<file path="src/rtl/mem_arbiter.sv">
// Single-port memory arbiter between instruction fetch and data (load/store) requesters.
// Data has priority; a bounded run counter guarantees fetch progress.
module mem_arbiter #(
    parameter int unsigned XLEN         = 32,
    parameter int unsigned MAX_DATA_RUN = 4
) (
    input  logic              clk,
    input  logic              rst_n,
    input  logic              i_valid,
    output logic              i_ready,
    input  logic [XLEN-1:0]   i_addr,
    output logic              i_rvalid,
    output logic [XLEN-1:0]   i_rdata,
    input  logic              d_valid,
    output logic              d_ready,
    input  logic              d_we,
    input  logic [XLEN-1:0]   d_addr,
    input  logic [XLEN-1:0]   d_wdata,
    input  logic [XLEN/8-1:0] d_wstrb,
    output logic              d_rvalid,
    output logic [XLEN-1:0]   d_rdata,
    output logic              mem_req,
    output logic              mem_we,
    output logic [XLEN-1:0]   mem_addr,
    output logic [XLEN-1:0]   mem_wdata,
    output logic [XLEN/8-1:0] mem_wstrb,
    input  logic              mem_ready,
    input  logic [XLEN-1:0]   mem_rdata
);

    localparam int unsigned STRB_W = XLEN / 8;
    localparam int unsigned CNT_W  = $clog2(MAX_DATA_RUN + 1);

    typedef struct packed {
        logic              we;
        logic [XLEN-1:0]   addr;
        logic [XLEN-1:0]   wdata;
        logic [STRB_W-1:0] wstrb;
    } mem_cmd_t;

    typedef enum logic [1:0] {
        IDLE   = 2'd0,
        BUSY_I = 2'd1,
        BUSY_D = 2'd2,
        RESP   = 2'd3
    } state_t;

    state_t           state_q;
    state_t           state_d;
    logic [CNT_W-1:0] run_cnt;
    mem_cmd_t         mem_cmd_q;
    logic             grant_i_c;
    logic             grant_d_c;
    logic             run_sat_c;
    logic             mem_done_c;

    assign run_sat_c  = (run_cnt == CNT_W'(MAX_DATA_RUN));
    assign mem_done_c = mem_ready && ((state_q == BUSY_I) || (state_q == BUSY_D));

    // Arbitration: data wins unless it has used up its run while fetch waits.
    always_comb begin
        grant_i_c = 1'b0;
        grant_d_c = 1'b0;
        if (state_q == IDLE) begin
            if (d_valid && !(i_valid && run_sat_c)) begin
                grant_d_c = 1'b1;
            end else if (i_valid) begin
                grant_i_c = 1'b1;
            end
        end
    end

    // Readies stay low throughout reset even though the state reads IDLE.
    assign i_ready = grant_i_c & rst_n;
    assign d_ready = grant_d_c & rst_n;

    assign mem_we    = mem_cmd_q.we;
    assign mem_addr  = mem_cmd_q.addr;
    assign mem_wdata = mem_cmd_q.wdata;
    assign mem_wstrb = mem_cmd_q.wstrb;

    always_ff @(posedge clk or negedge rst_n) begin
        if (!rst_n) begin
            state_q <= IDLE;
        end else begin
            state_q <= state_d;
        end
    end

    always_comb begin
        state_d = state_q;
        case (state_q)
            IDLE: begin
                if (grant_d_c) begin
                    state_d = BUSY_D;
                end else if (grant_i_c) begin
                    state_d = BUSY_I;
                end
            end
            BUSY_I, BUSY_D: begin
                if (mem_ready) begin
                    state_d = RESP;
                end
            end
            RESP:    state_d = IDLE;
            default: state_d = IDLE;
        endcase
    end

    // Command latch, response capture and one-cycle response pulses.
    always_ff @(posedge clk or negedge rst_n) begin
        if (!rst_n) begin
            mem_req   <= 1'b0;
            mem_cmd_q <= '0;
            i_rvalid  <= 1'b0;
            d_rvalid  <= 1'b0;
            i_rdata   <= '0;
            d_rdata   <= '0;
        end else begin
            i_rvalid <= 1'b0;
            d_rvalid <= 1'b0;
            if (grant_d_c) begin
                mem_req         <= 1'b1;
                mem_cmd_q.we    <= d_we;
                mem_cmd_q.addr  <= d_addr;
                mem_cmd_q.wdata <= d_wdata;
                mem_cmd_q.wstrb <= d_wstrb;
            end else if (grant_i_c) begin
                mem_req         <= 1'b1;
                mem_cmd_q.we    <= 1'b0;
                mem_cmd_q.addr  <= i_addr;
                mem_cmd_q.wdata <= '0;
                mem_cmd_q.wstrb <= '0;
            end
            if (mem_done_c) begin
                mem_req <= 1'b0;
                if (state_q == BUSY_I) begin
                    i_rdata  <= mem_rdata;
                    i_rvalid <= 1'b1;
                end else begin
                    if (!mem_cmd_q.we) begin
                        d_rdata <= mem_rdata;
                    end
                    d_rvalid <= 1'b1;
                end
            end
        end
    end

    // Consecutive data grants taken while fetch was waiting.
    always_ff @(posedge clk or negedge rst_n) begin
        if (!rst_n) begin
            run_cnt <= '0;
        end else if (grant_d_c) begin
            if (!i_valid) begin
                run_cnt <= '0;
            end else if (!run_sat_c) begin
                run_cnt <= CNT_W'(run_cnt + 1'b1);
            end
        end else if (grant_i_c) begin
            run_cnt <= '0;
        end
    end

endmodule

</file>
<file path="config.mk">
export PLATFORM = ihp-sg13g2
export DESIGN_NAME = mem_arbiter
export DESIGN_NICKNAME = d
export VERILOG_FILES = /design/src/rtl/mem_arbiter.sv
export SDC_FILE = /design/constraint.sdc
export NUM_CORES = 1
export LEC_CHECK = 0
export ABC_CLOCK_PERIOD_IN_PS = 980
export BUFFER_PORTS_ARGS = -buffer_cell sg13g2_buf_2
export CAP_MARGIN = 25
export CORE_ASPECT_RATIO = 1.1
export CORE_UTILIZATION = 45
export DETAILED_ROUTE_END_ITERATION = 10
export PLACE_DENSITY_LB_ADDON = 0.1
export SLEW_MARGIN = 0
export SYNTH_ARGS = -nofsm -noshare
export SYNTH_HDL_FRONTEND = slang
export SYNTH_SLANG_ARGS = --single-unit
</file>
<file path="constraint.sdc">
create_clock -name clk -period 0.98 [get_ports clk]
set_clock_uncertainty 0.1 [all_clocks]
set_input_delay 0.098 -clock clk [delete_from_list [all_inputs] [get_ports clk]]
set_output_delay 0.098 -clock clk [all_outputs]
set_load 0.01 [all_outputs]
</file>
; ---- Word-level counts from Yosys, hierarchy flattened
; Cells that the tools add are included.
; Widths: inputs -> output; s select.
[word_totals]
register_bits = 141
output_inout_bits = 138
input_bits = 138
word_cells = 58
[classes]
bitwise = 4
add_sub_neg = 1
n_mux = 22
reduce_logical = 13
n_eq_ne = 7
[op_table]
columns = cell, n
row1 = $mux 69, 2
row2 = $mux 1, 12
row3 = $mux 3, 4
row4 = $mux 2, 3
row5 = $ne 3x3->1 const B, 2
row6 = $pmux 2 s3, 1
row7 = $reduce_and 2->1, 3
row8 = $eq 2x2->1 const B, 2
row9 = $add 3x1->3 const B, 1
row10 = $eq 3x3->1 const B, 1
row11 = $logic_and 1x1->1, 3
row12 = $reduce_and 3->1, 1
row13 = $reduce_bool 3->1, 1
row14 = $and 1x1->1, 2
row15 = $eq 2x1->1 const B, 1
row16 = $logic_not 2->1, 1
row17 = $ne 2x2->1 const B, 1
row18 = $not 1->1, 2
row19 = $reduce_bool 2->1, 1
row20 = $reduce_or 2->1, 1
row21 = $logic_not 1->1, 1
row22 = $logic_or 1x1->1, 1

; ---- Logic depth before layout (Yosys ltp)
; Gate-level depths: netlist (run 1).
[logic_depth]
word_depth = 9
mapped_depth = 8
depth_no_buf = 4

; ---- Least setup slack after synthesis (run 1)
; Ideal clock, no wire load.
[synth_path]
path_kind = register to register
start = reg state_q[0]
end = reg d_rdata[0]
path_buffers = 1
path_stages_with_launch = 5
arrival_time_ns = 0.845
setup_ns = 0.122
period_less_slack_ns = 1.067
required_ns = 0.758
setup_slack_ns = -0.087
path_cell_list = dfrbpq_1 > nand2b_1 > nor3_2 > buf_8 > mux2_1
[synth_via]
elab_chain_cells = 4
word_cells_on_any_way = 6
classes_between = 2 x eq/ne / 1 x bitwise / 3 x reduce/logical
[synth_lines]
columns = item, line_no
row1 = from (decl), 48  ; state_t state_q;
row2 = from (signal assigned), 86  ; state_q <= state_d;
row3 = $eq 2x1->1 or $eq 2x2->1 (tied branches), "58, 137"
row4 = $logic_or 1x1->1, 58  ; assign mem_done_c = mem_ready && ((state_q == BUSY_I) || (state_q == BUSY_D));
row5 = $logic_and 1x1->1, 58
row6 = $reduce_and 3->1 (no source line) *, --
row7 = to (signal assigned), 142  ; d_rdata <= mem_rdata;
row8 = to (decl), 21  ; output logic [XLEN-1:0] d_rdata,
; Every way passes the cells marked *; elsewhere a longest branch is shown, timed or not.
; A chain may end at the register's enable or synchronous reset.

; ---- Worst setup path in the final report (run 1)
[layout_path]
start = reg state_q[0]
end = out i_ready
[layout_via]
elab_chain_cells = 3
[layout_lines]
columns = item, line_no
row1 = $logic_not 2->1, 64  ; if (state_q == IDLE) begin
row2 = $mux 1, 64
row3 = $and 1x1->1, 74  ; assign i_ready = grant_i_c & rst_n;
row4 = to (decl), 10  ; output logic i_ready,
; Every way passes these cells.

==> run_results.csv, run 1 <==
group,metric,value,unit
die,nWellTaps,0,
die,die_w,186.5,µm
sta,fmax,765.5,MHz
run_status,run_status,"finished, violations left",
synthesis,synth_top_area_share,60.79,%
worst_setup_path,path_class,"register to primary output",
synthesis,synth-simple-area-share,16.45,%
global_route,overflow,0,
clock_tree,clock_path_buffers,3,
cells_and_area,num_antenna_cells,0,
routing,via_per_inst,5.834,
clock_tree,root_buffer,"buf_8",
power,p_leak,534.8,nW
placement,gp_congestion,0.6079,
synthesis,synth_mux_area_share,10.22,%
sta,rsz0062_at_grt,"yes",
global_route,grt_max_degree,17,
placement,dpl.hpwl,23240,µm
routing,metal3_length,14620,µm
global_route,grt_pass1_wl,53090,µm
sta,fin_crit_sh,133.3,%
synthesis,synth_nets,705,
worst_setup_path,worst_setup_path_start_kind,"register",
power,p_sw_share,24.81,%
job,maxCapViolCount,0,
power,ir_drop,0.01150,V
synthesis,synth_area_leaders,"dfrbpq_1 61%, mux2_1 10%, o21ai_1 5.8%",
worst_setup_path,crit_fanout,3,
global_route,grt.total_usage,12.27,%
routing,drc_errors,0,
sta,setup_viol,139,
cells_and_area,syn_to_final_growth,78.64,%
synthesis,synth_most_common_cell,"dfrbpq_1",
synthesis,post-synth-top-area-cell,"dfrbpq_1",
die,rows,43,
power,p_per_area,1448,nW/µm²
clock_tree,cts_buffers,49,
routing,wl_per_cell,31.27,µm
sta,slew_viol_final,0,
sta,min_period,1306,ps
worst_setup_path,required,780,ps
worst_setup_path,slowest_stage,"dfrbpq_2",
worst_setup_path,cp_data_arrival_time,1110,ps
synthesis,yosysSeqAreaShare,60.79,%
synthesis,yosys-top-cells-count,"141 x dfrbpq_1, 73 x o21ai_1, 66 x nand3_1, 64 x mux2_1, 51 x nand2_1",
cells_and_area,final_cell_count_no_fill,1156,
synthesis,synth_warnings,1,
synthesis,avgSynthCellArea,20.04,µm²
routing,wl_metal4,1643,µm
die,core-area,24580,µm²
power,p_int,22.09,mW
cells_and_area,num-fill-cells,768,
clock_tree,clk_pin_slew,30,ps
routing,metal2Wirelength,19860,µm
synthesis,ys.flop_type,"dfrbpq_1",
die,die_h,201.7,µm
global_route,antenna_found_initial,0,
synthesis,ys_types,23,
placement,port_buffers,275,
sta,hold_violations,0,
synthesis,syn_area,11360,µm²
die,io_pins,276,
routing,wl,36150,µm
cells_and_area,nNetsFinal,1283,
routing,top_layer_used,"Metal5",
routing,vias,6744,
routing,ant_nets,0,
sta,max-slew-margin-rel,91.63,%
clock_tree,cts.sinks,141,
worst_setup_path,crit_path_cell_trace,"or2_1, nor2_2, buf_8, and3_1, buf_2",
power,comb_power_share,32.1,%
power,pwr-share-clk,24.1,%
power,power_switching,7.291,mW
sta,worstMarginPinSlew,209.8,ps
synthesis,synthCells,567,
placement,place_inst,921,
die,die-area,37610,µm²
clock_tree,htreeDepth,5,
power,p_total,29.39,mW
clock_tree,cts_tree,"done",
worst_hold_path,worstHoldPathType,"input pin to register",
synthesis,synth_compound_area_share,6.243,%
sta,fanout_violations,1,
routing,first_pass_iters,5,
global_route,grt_pass1_vias,6953,
synthesis,yosys.area_share.xor_xnor,0,%
sta,fin_ws,-326.3,ps
routing,drtIter0Drc,520,
power,seq_power_share,43.9,%
synthesis,synth_comb_area_leader,"simple AND/OR/NAND/NOR gates",
worst_setup_path,cp_slowest_stage_delay,200,ps
die,start_util,46.24,%
worst_setup_path,endpoint_kind,"primary output",
sta,hold_ws,9.034,ps
clock_tree,insertion_delay,370,ps
run_status,failed_checks,"fanout limit, setup timing",
synthesis,synth_seq_cells,141,
cells_and_area,drive_gt1_share,39.88,%
-- metal layers --
metal   track usage [%]  vias up
Metal1                -     3265
Metal2            31.85     3196
Metal3            17.76      277
Metal4           0.7076        6
Metal5                0        -
-- cells in the final DEF (no fill, tap or decap), drive strengths merged --
| cell type | count |
|---|---|
| a21oi | 4 |
| a22oi | 1 |
| and2 | 1 |
| and3 | 1 |
| buf | 483 |
| dfrbpq | 141 |
| dlygate4sd3 | 138 |
| inv | 55 |
| mux2 | 64 |
| nand2 | 51 |
| nand2b | 6 |
| nand3 | 66 |
| nand3b | 24 |
| nand4 | 34 |
| nor2 | 7 |
| nor2b | 1 |
| nor3 | 2 |
| o21ai | 73 |
| or2 | 4 |
-- logic make-up (layout without fill, tap and decap cells) --
| logic type | Yosys count | count (layout) |
|---|---|---|
| and+or+nand+nor | 197 | 197 |
| DFF | 141 | 141 |
| buffers and inverters | 87 | 676 |
| AOI/OAI and AO/OA | 78 | 78 |
| muxes | 64 | 64 |
-- power by group through the flow --
| stage | registers, mW | clock network (mW) | logic [mW] |
|---|---|---|---|
| CTS | 12.8 | 7.07 | 8.41 |
| floorplan | 13.1 | 0 | 2.97 |
| global route | 13.1 | 7.41 | 10.0 |
| finish | 12.9 | 7.07 | 9.42 |
| detailed placement | 12.8 | 0 | 7.14 |
| global placement | 12.8 | 0 | 6.96 |
-- stage by stage --
stage | instance area (µm²) | TNS, ps | setup slack, ps | util, %
global route | 20300 | -20410 | -394.9 | 82.60
floorplan | 11510 | -2760 | -74.51 | -
CTS | 19750 | -10910 | -318.1 | 80.35
detailed placement | 15000 | -7812 | -336.5 | 61.03
global placement | 14990 | -3681 | -58.97 | 60.97
finish | 20300 | -14280 | -326.3 | 82.60
-- state kept, by name (all words and copies together), names as in the netlist --
register	cells
d_rdata	32
d_rvalid	1
i_rdata	32
i_rvalid	1
mem_addr	32
mem_req	1
mem_wdata	32
mem_we	1
mem_wstrb	4
run_cnt	3
state_q	2
-- final cells by class --
type	count	area, µm²	area share (%)
clock buffers	49	1504	7.410
clock inverters	13	70.76	0.3486
inverters	42	232.2	1.144
multi-input cells	339	3810	18.77
flip-flops and latches	141	6916	34.07
repair buffers	572	7766	38.26
-- final timing paths --
kind                               from             to  slack [ps]  cells after the start
setup reg to reg             state_q[0]   mem_addr[14]        -190                      7
setup / recovery             state_q[0]        i_ready        -330                      5
max in group asynchronous         rst_n    i_rdata[28]         130                      5
min in group asynchronous         rst_n  mem_wdata[28]         360                      3
hold reg to reg            mem_wdata[7]   mem_wdata[7]         190                      2
hold / removal                  i_valid     run_cnt[0]           9                      5
-- worst max-delay path, delay by kind of cell (launching register included) --
family                 cells  cell delay [ps]
AND/OR/NAND/NOR            3              360
buffers and inverters      2              180
flip-flops                 1              200
-- timing repair --
action | 4_1_cts | 5_1_grt
cloned | 0 | 0
endpoints found under the setup margin | 121 | 143
hold buffers | 138 | 0
pin swaps | 89 | 20
resized for setup | 77 | 56
hold endpoints to repair | 149 | 0
setup buffers | 28 | 17
No activity file was read; power rests on OpenSTA's default activity.
==> run 2: changes to the inputs <==
ABC_CLOCK_PERIOD_IN_PS = 1100   (was 980)
GPL_TIMING_DRIVEN = 0   (was unset)
clock period = 1.1 ns   (was 0.98 ns; I/O delays follow)
==> run 2 against run 1 <==
Against the previous run:
- the run ends with hold timing, fanout limit, setup timing unresolved
- final area decreased by 4.9%
- non-clock buffer count decreased by 13
- sequential share of layout area increased by 1.8 points
- total power decreased by 14%
- clock power decreased by 11%
- final cell count decreased by 1.1%
- largest cell class is now flip-flops and latches
==> run_results.csv, run 2 (synthesis results as in run 1) <==
group,metric,value,unit
run_status,run_status,"finished, violations left",
run_status,failed_checks,"hold timing, fanout limit, setup timing",
die,die-area,37610,µm²
sta,slew_viol_final,0,
global_route,grt_max_degree,17,
sta,worstMarginPinSlew,293.3,ps
die,nWellTaps,0,
sta,rsz0062_at_grt,"yes",
worst_setup_path,required,890,ps
sta,fin_crit_sh,136.7,%
routing,wl_metal4,1763,µm
global_route,busiest_layer,"Metal2",
sta,fmax,664.8,MHz
global_route,grt_pass1_wl,52580,µm
worst_setup_path,crit_path_cell_trace,"or2_1, buf_8, nor2_2, buf_8, buf_16, buf_16, and3_1, buf_2",
sta,hold_violations,1,
global_route,grt.metal3_usage,18.47,%
power,p_per_area,1316,nW/µm²
placement,port_buffers,274,
cells_and_area,layout_commonest_cell,"buf_2",
worst_setup_path,slowest_stage,"dfrbpq_2",
sta,fin_ws,-404.1,ps
global_route,grt.total_usage,12.16,%
routing,drtIter0Drc,438,
cells_and_area,nNetsFinal,1270,
global_route,antenna_found_initial,0,
routing,via_per_inst,5.904,
die,io_pins,276,
routing,first_pass_iters,4,
die,die_w,186.5,µm
worst_setup_path,worst-path-buf-inv,5,
worst_setup_path,crit_fanout,3,
die,core-area,24580,µm²
cells_and_area,num_antenna_cells,0,
routing,wl,36030,µm
job,maxCapViolCount,0,
die,die_h,201.7,µm
die,start_util,46.24,%
cells_and_area,syn_to_final_growth,69.90,%
cells_and_area,num-fill-cells,906,
power,p_leak,555.1,nW
clock_tree,insertion_delay,360,ps
worst_setup_path,endpoint_kind,"primary output",
power,ir_drop,0.03507,V
sta,fanout_violations,1,
cells_and_area,final_cell_count_no_fill,1143,
worst_setup_path,reg2reg_depth,9,
worst_hold_path,min_path_cells,5,
sta,hold_ws,-9.744,ps
placement,place_inst,906,
worst_setup_path,cp_data_arrival_time,1290,ps
sta,min_period,1504,ps
sta,final.setup.tns,-16370,ps
cells_and_area,mostFrequentLayoutCells,"301 x buf_2, 136 x dfrbpq_1, 135 x dlygate4sd3_1",
routing,vias,6748,
worst_setup_path,crit_cells,8,
routing,metal3_length,15270,µm
global_route,gr-usage-metal2,30.53,%
clock_tree,cts_tree,"done",
worst_hold_path,worstHoldPathType,"input pin to register",
die,rows,43,
placement,dpl.hpwl,24100,µm
global_route,metal4_usage,0.6848,%
clock_tree,clk_pin_slew,30,ps
sta,setup_viol,106,
clock_tree,cts.sinks,141,
routing,wl_per_cell,31.52,µm
cells_and_area,drive_gt1_share,36.92,%
clock_tree,htreeDepth,5,
global_route,grt_pass1_vias,6946,
worst_setup_path,path_class,"register to primary output",
global_route,overflow,0,
routing,ant_nets,0,
placement,dp_slack,-642.5,ps
routing,metal2Wirelength,18990,µm
worst_setup_path,worst_setup_path_start_kind,"register",
clock_tree,root_buffer,"buf_8",
worst_setup_path,cp_slowest_stage_delay,180,ps
routing,drc_errors,0,
clock_tree,cts_buffers,49,
worst_setup_path,cp_top_family,"buffers and inverters",
clock_tree,clock_path_buffers,3,
placement,gp_congestion,0.6042,
sta,max-slew-margin-rel,88.30,%
worst_setup_path,r2r_slack,-360,ps
run 2: cell count changes in the layout (fill, tap and decap cells not counted), moves of 2 or more:
cell           delta
buf_2             +7
dlygate4sd3_1     -3
buf_16           -12
buf_8            -24
buf_1            +20
inv_2             -2
nand2_1           +7
nand2_2           -7
run 2: tightest hold or removal path, delay by kind of cell:
family	cells	cell delay, ps
buffers and inverters	3	200
AND/OR/NAND/NOR	1	30
AO/OA/AOI/OAI	1	60
run 2: metrics by stage:
step	util, %	power [mW]	instance area, µm²	hold WS (ps)
after CTS	77.25	24.84	18980	46.10
after floorplan	-	14.19	11360	107.0
final	78.56	25.40	19310	-9.744
after global placement	56.35	17.08	13850	171.3
after global routing	78.56	26.37	19310	-0.02331
after detailed placement	58.27	17.41	14320	176.0
run 2: path summary, 6_finish.rpt:
path                                  to          start
max                              i_ready     state_q[0]
min                           run_cnt[0]        i_valid
max reg2reg                 mem_addr[16]     state_q[0]
min reg2reg                mem_wdata[17]  mem_wdata[17]
max in group asynchronous    i_rdata[31]          rst_n
min in group asynchronous     run_cnt[0]          rst_n
run 2: final cells by class:
cell class	instances	area, µm²	share of cell area, %
Sequential cell	141	6916	35.82
Timing Repair Buffer	519	6158	31.90
Multi-Input combinational cell	339	3781	19.58
Clock buffer	49	1504	7.791
Buffer	40	642.3	3.327
Inverter	42	234.1	1.212
Clock inverter	13	70.76	0.3665
run 2: report_power, final:
part / switching [mW] / internal, mW / total, mW
registers: 0.918 / 10.5 / 11.4
clock network: 1.92 / 4.34 / 6.27
logic: 3.51 / 4.24 / 7.75
run 2: repair_timing:
action                                  in CTS  in global routing
hold buffers                               135                  1
pin swaps                                    9                 11
resized for setup                           95                 46
endpoints found under the setup margin     131                130
setup buffers                               38                 13
hold endpoints to repair                   139                  3
run 2: metal layers:
layer,part of all wire (%),up-vias
Metal5,0.028,-
Metal2,53,3262
Metal1,-,3229
Metal4,4.9,4
Metal3,42,253
==> run 3: changes to the inputs <==
ABC_CLOCK_PERIOD_IN_PS = 1600   (was 1100)
CORE_UTILIZATION = 50   (was 45)
PLACE_DENSITY = 0.83   (was unset)
PLACE_DENSITY_LB_ADDON = unset   (was 0.1)
clock period = 1.6 ns   (was 1.1 ns; I/O delays follow)
==> run 3 against run 2 <==
Against the previous run:
- the flow finishes with violations (fanout limit)
- largest power group unchanged
- via count is 5.1% higher
- largest cell class unchanged
- sequential power is 31% lower
- critical path depth increased by 1
- final area is 2.8% lower
- total power shrank 32%
- register-to-register slack better by 370 ps
- critical endpoint unchanged
- worst setup slack improved by 400 ps
- die area shrank 8.2%
- non-clock buffer count increased by 2
- core utilization up 6.1 points
- final cell count rose by 0.17%
==> run_results.csv, run 3 (synthesis results as in run 1) <==
group,metric,value,unit
worst_setup_path,crit_fanout,6,
cells_and_area,seqCellArea,6915,µm²
job,maxCapViolCount,0,
routing,via_per_inst,6.196,
clock_tree,clk_pin_slew,30,ps
worst_setup_path,rr_startpoint,"state_q[1]",
power,ir_drop,0.007839,V
worst_hold_path,holdCritStartpoint,"d_valid",
sta,fin_crit_sh,99.97,%
routing,vias,7094,
clock_tree,root_buffer,"buf_8",
routing,wl_per_cell,35.11,µm
sta,hold_violations,0,
worst_hold_path,min_path_cells,4,
clock_tree,clock_path_buffers,3,
run_status,failed_checks,"fanout limit",
worst_setup_path,cp_data_arrival_time,1340,ps
worst_setup_path,reg2reg_depth,13,
clock_tree,htreeDepth,5,
clock_tree,cts_buffers,49,
die,die_w,178.7,µm
global_route,antenna_found_initial,0,
cells_and_area,mostFrequentLayoutCells,"301 x buf_2, 138 x dlygate4sd3_1, 137 x dfrbpq_1",
cells_and_area,layout_commonest_cell,"buf_2",
die,start_util,51.26,%
cells_and_area,final_cell_count_no_fill,1145,
global_route,grt_max_degree,17,
routing,ant_nets,0,
sta,fanout_violations,1,
sta,fmax,625.2,MHz
sta,rsz0062_at_grt,"yes",
die,io_pins,276,
cells_and_area,finish.instance_area,18770,µm²
placement,port_buffers,274,
sta,worstMarginPinSlew,293.7,ps
routing,drc_errors,0,
die,nWellTaps,0,
routing,first_pass_iters,5,
global_route,grt.total_usage,15.07,%
power,p_per_area,925.0,nW/µm²
cells_and_area,multi_input_area,3750,µm²
worst_setup_path,crit_start,"state_q[1]",
worst_hold_path,worstHoldPathType,"input pin to register",
placement,place_inst,904,
sta,max-slew-margin-rel,88.29,%
sta,setup_viol,0,
global_route,overflow,0,
sta,slew_viol_final,0,
power,p_leak,433.8,nW
global_route,grt_pass1_vias,7018,
routing,wl,40200,µm
cells_and_area,num-fill-cells,681,
global_route,grt_pass1_wl,57200,µm
die,core-area,22170,µm²
worst_setup_path,worst_setup_path_start_kind,"register",
worst_setup_path,required,1340,ps
sta,min_period,1600,ps
clock_tree,cts.sinks,141,
cells_and_area,drive_gt1_share,33.45,%
worst_setup_path,endpoint_kind,"primary output",
clock_tree,insertion_delay,360,ps
placement,dpl.hpwl,23830,µm
cells_and_area,syn_to_final_growth,65.16,%
die,die_h,193.1,µm
routing,drtIter0Drc,604,
placement,placed_area,14310,µm²
run_status,run_status,"finished, violations left",
worst_setup_path,path_class,"register to primary output",
cells_and_area,num_antenna_cells,0,
die,rows,41,
placement,gp_congestion,0.5832,
clock_tree,cts_tree,"done",
cells_and_area,nNetsFinal,1272,
die,die-area,34520,µm²
==> run 3: cell count changes in the layout (fill, tap and decap cells not counted), sizes merged <==
cell	before	now
buf	473	472
dlygate4sd3	135	138
==> run 3: layout make-up <==
class / count / share of cell area (%)
repair buffers: 517 / 30.66
plain buffers: 44 / 2.910
multi-input cells: 339 / 19.98
clock inverters: 13 / 0.3770
inverters: 42 / 1.218
clock buffers: 49 / 8.014
flip-flops and latches: 141 / 36.84
==> run 3: stage by stage <==
| step | util, % | setup WS, ps | hold WS, ps | setup TNS [ps] | power, mW |
|---|---|---|---|---|---|
| 2_1_floorplan | - | 507.4 | 157.0 | 0 | 9.758 |
| 3_3_place_gp | 62.47 | -715.9 | 171.0 | -82760 | 11.71 |
| 3_5_place_dp | 64.54 | -196.2 | 175.2 | -2672 | 11.98 |
| 4_1_cts | 82.93 | -7.676 | 82.58 | -15.05 | 16.75 |
| 5_1_grt | 84.66 | -62.14 | 90.01 | -476.5 | 17.96 |
| 6_report | 84.66 | 0.4368 | 90.24 | 0 | 17.36 |
==> run 3: path summary, 6_finish.rpt <==
kind / to / slack (ps)
max in group asynchronous: d_rdata[24] / 520
min: mem_addr[0] / 90
min reg2reg: mem_wstrb[2] / 180
max reg2reg: mem_addr[12] / 10
max: i_ready / 0.4
min in group asynchronous: mem_wdata[27] / 290
==> run 3: worst max-delay path: stages (launching register included) <==
cell      delay (ps)
dfrbpq_2         180
or2_1            130
buf_8             90
buf_16            70
nor2_2            70
buf_8             90
buf_16            70
buf_16            60
and3_1           130
buf_8             80
==> run 3: power breakdown <==
group	internal [mW]	switching (mW)	total (mW)
registers	7.20	0.685	7.88
clock network	2.99	1.37	4.36
logic	2.58	2.54	5.12
==> run 3: per-layer routing <==
| layer | wire [µm] | global-route usage [%] | vias to the layer above |
|---|---|---|---|
| Metal1 | - | - | 3237 |
| Metal2 | 20490 | 39.48 | 3395 |
| Metal3 | 15910 | 20.74 | 458 |
| Metal4 | 3784 | 2.269 | 4 |
| Metal5 | 17 | 0 | - |
==> run 3: timing repair <==
action                     CTS  global route
hold buffers               139             0
resized for setup           23            26
setup buffers               16            26
setup endpoints to repair   32            54
hold endpoints to repair   139             0
pin swaps                    2             7
